### src/rtl/shared_alu_sched.sv
// shared_alu_sched: round-robin arbiter in front of one shared multi-function ALU.
// Optional one-entry result reuse cache enabled by SHARED_ALU_DUP_REUSE_EN.
module shared_alu_sched #(
  parameter int NREQ    = 4,
  parameter int W       = 8,
  parameter int MUL_LAT = 2
) (
  input  logic                    clk,
  input  logic                    rst_n,
  input  logic [NREQ-1:0]         req_valid,
  output logic [NREQ-1:0]         req_ready,
  input  logic [3*NREQ-1:0]       req_op,
  input  logic [W*NREQ-1:0]       req_a,
  input  logic [W*NREQ-1:0]       req_b,
  output logic                    rsp_valid,
  input  logic                    rsp_ready,
  output logic [$clog2(NREQ)-1:0] rsp_id,
  output logic [W-1:0]            rsp_data,
  output logic                    rsp_reused,
  output logic                    busy
);

  localparam int IDW = $clog2(NREQ);

  localparam logic [2:0] OP_ADD = 3'b000;
  localparam logic [2:0] OP_SUB = 3'b001;
  localparam logic [2:0] OP_MUL = 3'b010;
  localparam logic [2:0] OP_AND = 3'b011;
  localparam logic [2:0] OP_OR  = 3'b100;
  localparam logic [2:0] OP_XOR = 3'b101;
  localparam logic [2:0] OP_CMP = 3'b110;

  typedef enum logic [1:0] {
    IDLE = 2'd0,
    EXEC = 2'd1,
    RESP = 2'd2
  } state_t;

  state_t         state_q, state_d;
  logic [IDW-1:0] last_q;
  logic [IDW-1:0] id_q;
  logic [IDW-1:0] rsp_id_q;
  logic [IDW-1:0] gnt_id;
  logic           gnt_vld;
  logic [2:0]     op_q;
  logic [2:0]     sel_op;
  logic [W-1:0]   a_q, b_q;
  logic [W-1:0]   sel_a, sel_b;
  logic [W-1:0]   alu_res;
  logic [W-1:0]   data_q;
  logic [W-1:0]   hit_data;
  logic [2:0]     cnt_q;
  logic           reused_q;
  logic           hit;
  logic           exec_done;

  // Rotating-priority search starting just after the last served requester
  always_comb begin : p_grant
    int             idx;
    logic [IDW-1:0] cand;
    gnt_vld = 1'b0;
    gnt_id  = '0;
    idx     = 0;
    cand    = '0;
    for (int k = 1; k <= NREQ; k++) begin
      idx  = (int'(last_q) + k) % NREQ;
      cand = IDW'(idx);
      if (!gnt_vld && req_valid[cand]) begin
        gnt_vld = 1'b1;
        gnt_id  = cand;
      end
    end
  end

  assign sel_op    = req_op[3*gnt_id +: 3];
  assign sel_a     = req_a[W*gnt_id +: W];
  assign sel_b     = req_b[W*gnt_id +: W];
  assign exec_done = (state_q == EXEC) && (cnt_q == 3'd1);

  // Shared ALU operating on the captured operands
  always_comb begin : p_alu
    alu_res = '0;
    case (op_q)
      OP_ADD:  alu_res = a_q + b_q;
      OP_SUB:  alu_res = a_q - b_q;
      OP_MUL:  alu_res = a_q * b_q;
      OP_AND:  alu_res = a_q & b_q;
      OP_OR:   alu_res = a_q | b_q;
      OP_XOR:  alu_res = a_q ^ b_q;
      OP_CMP:  alu_res = {{(W-1){1'b0}}, a_q > b_q};
      default: alu_res = '0;
    endcase
  end

`ifdef SHARED_ALU_DUP_REUSE_EN
  logic         c_vld_q;
  logic [2:0]   c_op_q;
  logic [W-1:0] c_a_q, c_b_q, c_res_q;
  logic         comm;

  // Match the granted request against the last computed operation
  always_comb begin : p_hit
    comm = (sel_op == OP_ADD) || (sel_op == OP_MUL) ||
           (sel_op == OP_AND) || (sel_op == OP_OR) ||
           (sel_op == OP_XOR);
    hit  = c_vld_q && (sel_op == c_op_q) &&
           (((sel_a == c_a_q) && (sel_b == c_b_q)) ||
            (comm && (sel_a == c_b_q) && (sel_b == c_a_q)));
    hit_data = c_res_q;
  end

  // Remember every freshly computed result
  always_ff @(posedge clk) begin
    if (!rst_n) begin
      c_vld_q <= 1'b0;
      c_op_q  <= '0;
      c_a_q   <= '0;
      c_b_q   <= '0;
      c_res_q <= '0;
    end else if (exec_done) begin
      c_vld_q <= 1'b1;
      c_op_q  <= op_q;
      c_a_q   <= a_q;
      c_b_q   <= b_q;
      c_res_q <= alu_res;
    end
  end
`else
  assign hit      = 1'b0;
  assign hit_data = '0;
`endif

  // FSM state register
  always_ff @(posedge clk) begin
    if (!rst_n) state_q <= IDLE;
    else        state_q <= state_d;
  end

  // FSM next-state logic
  always_comb begin
    state_d = state_q;
    unique case (state_q)
      IDLE: if (gnt_vld)   state_d = hit ? RESP : EXEC;
      EXEC: if (exec_done) state_d = RESP;
      RESP: if (rsp_ready) state_d = IDLE;
      default:             state_d = IDLE;
    endcase
  end

  // FSM outputs: single accept strobe only while idle
  always_comb begin
    req_ready = '0;
    if (rst_n && (state_q == IDLE) && gnt_vld) req_ready[gnt_id] = 1'b1;
    busy      = (state_q != IDLE);
    rsp_valid = (state_q == RESP);
  end

  // Capture, execution countdown, response and pointer update
  always_ff @(posedge clk) begin
    if (!rst_n) begin
      last_q   <= IDW'(NREQ-1);
      id_q     <= '0;
      rsp_id_q <= '0;
      op_q     <= '0;
      a_q      <= '0;
      b_q      <= '0;
      cnt_q    <= '0;
      data_q   <= '0;
      reused_q <= 1'b0;
    end else begin
      if ((state_q == IDLE) && gnt_vld) begin
        op_q  <= sel_op;
        a_q   <= sel_a;
        b_q   <= sel_b;
        id_q  <= gnt_id;
        cnt_q <= (sel_op == OP_MUL) ? 3'(MUL_LAT) : 3'd1;
        if (hit) begin
          data_q   <= hit_data;
          rsp_id_q <= gnt_id;
          reused_q <= 1'b1;
        end
      end
      if (state_q == EXEC) begin
        if (cnt_q == 3'd1) begin
          data_q   <= alu_res;
          rsp_id_q <= id_q;
          reused_q <= 1'b0;
        end else begin
          cnt_q <= cnt_q - 3'd1;
        end
      end
      if ((state_q == RESP) && rsp_ready) last_q <= id_q;
    end
  end

  assign rsp_data   = data_q;
  assign rsp_id     = rsp_id_q;
  assign rsp_reused = reused_q;

endmodule

### config.mk
export PLATFORM = asap7
export DESIGN_NAME = shared_alu_sched
export DESIGN_NICKNAME = d
export VERILOG_FILES = /design/src/rtl/shared_alu_sched.sv
export SDC_FILE = /design/constraint.sdc
export NUM_CORES = 1
export LEC_CHECK = 0
export ABC_AREA = 1
export BUFFER_PORTS_ARGS = -buffer_cell BUFx2_ASAP7_75t_R
export CORE_MARGIN = 1.2
export CORE_UTILIZATION = 40
export CORNER = BC
export CTS_CLUSTER_DIAMETER = 30
export DETAILED_ROUTE_END_ITERATION = 7
export MAX_ROUTING_LAYER = M5
export SLEW_MARGIN = 20
export SYNTH_ARGS = -nofsm -noshare
export SYNTH_HDL_FRONTEND = slang
export SYNTH_SLANG_ARGS = --single-unit
### constraint.sdc
# times in ps, capacitances in fF
create_clock -name clk -period 873 [get_ports clk]
set_clock_uncertainty 20 [all_clocks]
set_input_delay 174.6 -clock clk [delete_from_list [all_inputs] [get_ports clk]]
set_output_delay 174.6 -clock clk [all_outputs]
set_load 2 [all_outputs]
==> flow_summary.rst <==
.. list-table::
   :header-rows: 1

   * - Metric
     - Value
   * - Worst path top cell family by delay
     - simple AND/OR/NAND/NOR gates
   * - Required time worst endpoint
     - 678 ps
   * - Number of buffers inserted for hold repair after clock tree synthesis
     - 0
   * - Clk pin slew, worst setup/hold paths
     - 18 ps
   * - Worst hold slack
     - 22.8 ps
   * - Count of standard-cell rows
     - 46
   * - Area of the die
     - 228 um2
   * - Total of endpoints with negative setup slack in the final report
     - 0
   * - Power Dens Cells
     - 5880 mW/mm2
   * - Most frequently used cell type in the post-synthesis netlist
     - INVx1
   * - Sequential fraction of design power
     - 0.265
   * - Source of the worst register-to-register timing path
     - a_q[2]
   * - First-pass GRT wire length
     - 2310 um
   * - Number of warnings reported in the yosys synthesis log
     - 1
   * - First-pass iteration count of the detailed router
     - 4
   * - Ys async rst share
     - 0
   * - Gates resized, CTS repair
     - 0
   * - Sum of M3 wire segment lengths after detailed routing
     - 631 um
   * - Die Span X
     - 15.1 um
   * - Initial core utilization
     - 0.412
   * - Most area-consuming cells after synthesis
     - DFFHQNx1, NOR2x1, OA21x2, AO21x1, NAND2x1
   * - Post-layout min period
     - 607 ps
   * - Total wire length after detailed routing
     - 1450 um
   * - Startpoint Class
     - input port
   * - Count of distinct cell types in the synthesized netlist
     - 41
   * - Largest stage delay on the critical path
     - 43 ps
   * - Die H
     - 15.1 um
   * - Cell accounting for the most synthesized area
     - DFFHQNx1
   * - Vias
     - 4,879
   * - Total M4 wirelength after detailed routing
     - 141 um
   * - Internal Pwr Total
     - 0.246 mW
   * - Path depth of the worst reg2reg path
     - 13
   * - Postcts setup bufs
     - 0
   * - Share of power burned in the clock network
     - 0.148
   * - Share of power burned in combinational logic
     - 0.587
   * - Port Buffers
     - 98
   * - RSZ-0062 raised after global routing
     - false
   * - All-layer global routing usage
     - 0.101
   * - Hold/Removal Path Class
     - flop to flop
   * - Number of remaining DRC errors
     - 0
   * - Top cell type's share of synthesized area
     - 0.172
   * - Worst rel slew slack
     - 0.523
   * - Number of H-tree branching levels
     - 2
   * - Switching power total
     - 0.182 mW
   * - Final count of hold timing violations
     - 0
   * - Worst r2r dst
     - rsp_data[7]
   * - Skew-Pair Late Insertion Delay
     - 43 ps
   * - Detailed-placement wirelength estimate
     - 1210 um
   * - Length of routed wiring on M2
     - 648 um
   * - Longest Clk Path Bufs
     - 2
   * - ANT cells
     - 0
   * - Hold depth
     - 1
   * - Uppermost signal routing layer after detailed routing
     - M5
   * - Max Freq
     - 1.65 GHz
   * - Clock buffer count from CTS
     - 5
   * - Most used standard cells in the synthesized netlist
     - INVx1, NOR2x1, AO21x1, NAND2x1, OA21x2
   * - Yosys reg bits
     - 38
   * - Setup slack, reg-to-reg
     - 391 ps
   * - Final critical-path share of the clock period
     - 0.696
   * - Post-synthesis instance area
     - 64.6 um2
   * - Count of buffer and inverter cells on the critical path
     - 3
   * - P&R area growth vs syn
     - 12.7%
   * - Cells traversed along the worst timing path
     - BUFx2 > NAND2x2 > INVx1 > NOR2x1 > NOR2x2 > NOR2x2 > NAND2x1 > NOR2x2 > NOR2x2 > NOR2x1 > AND3x1 > BUFx2
   * - Floorplan core area
     - 157 um2
   * - Clock tree from TritonCTS
     - done
   * - Final-layout setup total negative slack
     - 0 ps
   * - Number of nets at the end of the flow
     - 739
   * - Via density
     - 6.67
   * - Maximum number of pins on one net before global-route repair
     - 31
   * - Sequential share of the synthesized area
     - 0.172
   * - Result of the run
     - complete, no violations
   * - First element of the critical path
     - req_valid[3]
   * - Worst-case vdd ir drop
     - 1.38 mV
   * - Endpoint of the most critical setup path
     - req_ready[0]
   * - Routed wire length per instance
     - 1.98 um
   * - Number of nets in the synthesized netlist
     - 668
   * - Residual antenna-violating net count after detailed routing
     - 0
   * - Count of final max-slew check failures
     - 0
   * - Number of global-route vias before repair
     - 4,758
   * - Number of instances in the synthesized netlist
     - 568
   * - Ports
     - 100
   * - Final GP Congestion
     - 0.646
   * - Crit Path Category
     - input port to primary output
   * - Number of stages on the worst setup path
     - 12
   * - Highest fanout seen on the critical path
     - 17
   * - Endpoint type of the worst setup path
     - primary output
   * - Main flop type after synthesis
     - DFFHQNx1
   * - Sinks on Clock Net
     - 38
   * - Switching share of total power
     - 0.426
   * - Initial drt markers
     - 113
   * - Remaining global-route overflow
     - 0
   * - Cell repeated most along the worst path
     - NOR2x2
   * - Static power due to leakage
     - 45.3 nW
   * - Mean cell area of the mapped netlist
     - 0.114 um2
   * - Max cap viols
     - 0
   * - Signal arrival time at the worst endpoint
     - 413 ps
   * - Clock Root Buffer
     - BUFx4
   * - Max stage delay cell, worst path
     - NOR2x1
   * - Measured slew at the worst slew-check pin
     - 153 ps
   * - Fraction of final layout cells with drive strength greater than 1
     - 0.364
==> through the flow <==
step	cell area, um2	cells	power, mW	setup slack (ps)	utilization
2_1_floorplan	64.6	568	0.341	316	-
3_3_place_gp	71.5	724	0.366	271	0.456
3_5_place_dp	71.5	724	0.367	265	0.456
4_1_cts	72.8	732	0.429	265	0.464
5_1_grt	72.8	732	0.444	256	0.464
6_report	72.8	732	0.428	266	0.464
==> kinds of logic after synthesis <==
family | synth area share
other cells | 0.000677
buf+inv | 0.0991
simple gates | 0.253
flops | 0.172
fa+ha+maj | 0.0598
compound gates | 0.331
xor+xnor | 0.0849
==> cell type report <==
| class | instances | area (um2) |
|---|---|---|
| tap | 92 | 2.68 |
| fill | 840 | 84.1 |
| multi-input combinational | 418 | 47.1 |
| tie | 1 | 0.0437 |
| clock buffer | 8 | 1.30 |
| inverter | 77 | 3.48 |
| timing repair buffer | 98 | 7.14 |
| sequential | 38 | 11.1 |
==> flip-flops by register name, summed over array words and instances (netlist names) <==
register  count
a_q           8
b_q           8
rsp_data      8
cnt_q         3
op_q          3
id_q          2
last_q        2
rsp_id        2
state_q       2
==> metal layers <==
layer,track usage,vias to the layer above
M4,0.0283,31
M7,-,-
M2,0.192,2564
M6,-,0
M1,-,1988
M3,0.143,296
M5,0.0142,0
==> power groups by stage <==
stage | Combinational, mW | Clock, mW | Sequential, mW
after floorplan | 0.244 | 0 | 0.0964
after global placement | 0.250 | 0 | 0.116
after detailed placement | 0.252 | 0 | 0.116
after CTS | 0.252 | 0.0642 | 0.113
after global routing | 0.263 | 0.0663 | 0.115
final | 0.252 | 0.0633 | 0.113
==> worst min-delay path by stage <==
| stage | from | endpoint | slack (ps) |
|---|---|---|---|
| 6_report | rsp_data[5] | rsp_data[5] | 23 |
| 5_1_grt | rsp_data[4] | rsp_data[4] | 24 |
| 4_1_cts | rsp_data[4] | rsp_data[4] | 23 |
| 3_5_place_dp | rsp_data[4] | rsp_data[4] | 22 |
| 3_3_place_gp | rsp_data[4] | rsp_data[4] | 22 |
| 2_1_floorplan | rsp_data[2] | rsp_data[2] | 21 |
==> layout by cell type, fill, tap and decap left out, drive strengths merged, types with 3 or more instances in the layout <==
master	netlist	final
NAND2	58	58
XOR2	28	28
OA21	48	48
AND5	3	3
XNOR2	6	6
AND2	16	16
AO21	55	55
MAJ	3	3
AO221	3	3
OA22	3	3
NAND3	3	3
AND3	16	16
AOI221	5	5
AO22	19	19
NOR2	68	68
INV	77	77
AOI21	20	20
FA	17	17
OAI21	26	26
OA211	6	6
BUF	34	106
DFFHQN	38	38
Note: power is estimated with default switching activity, not from simulation.
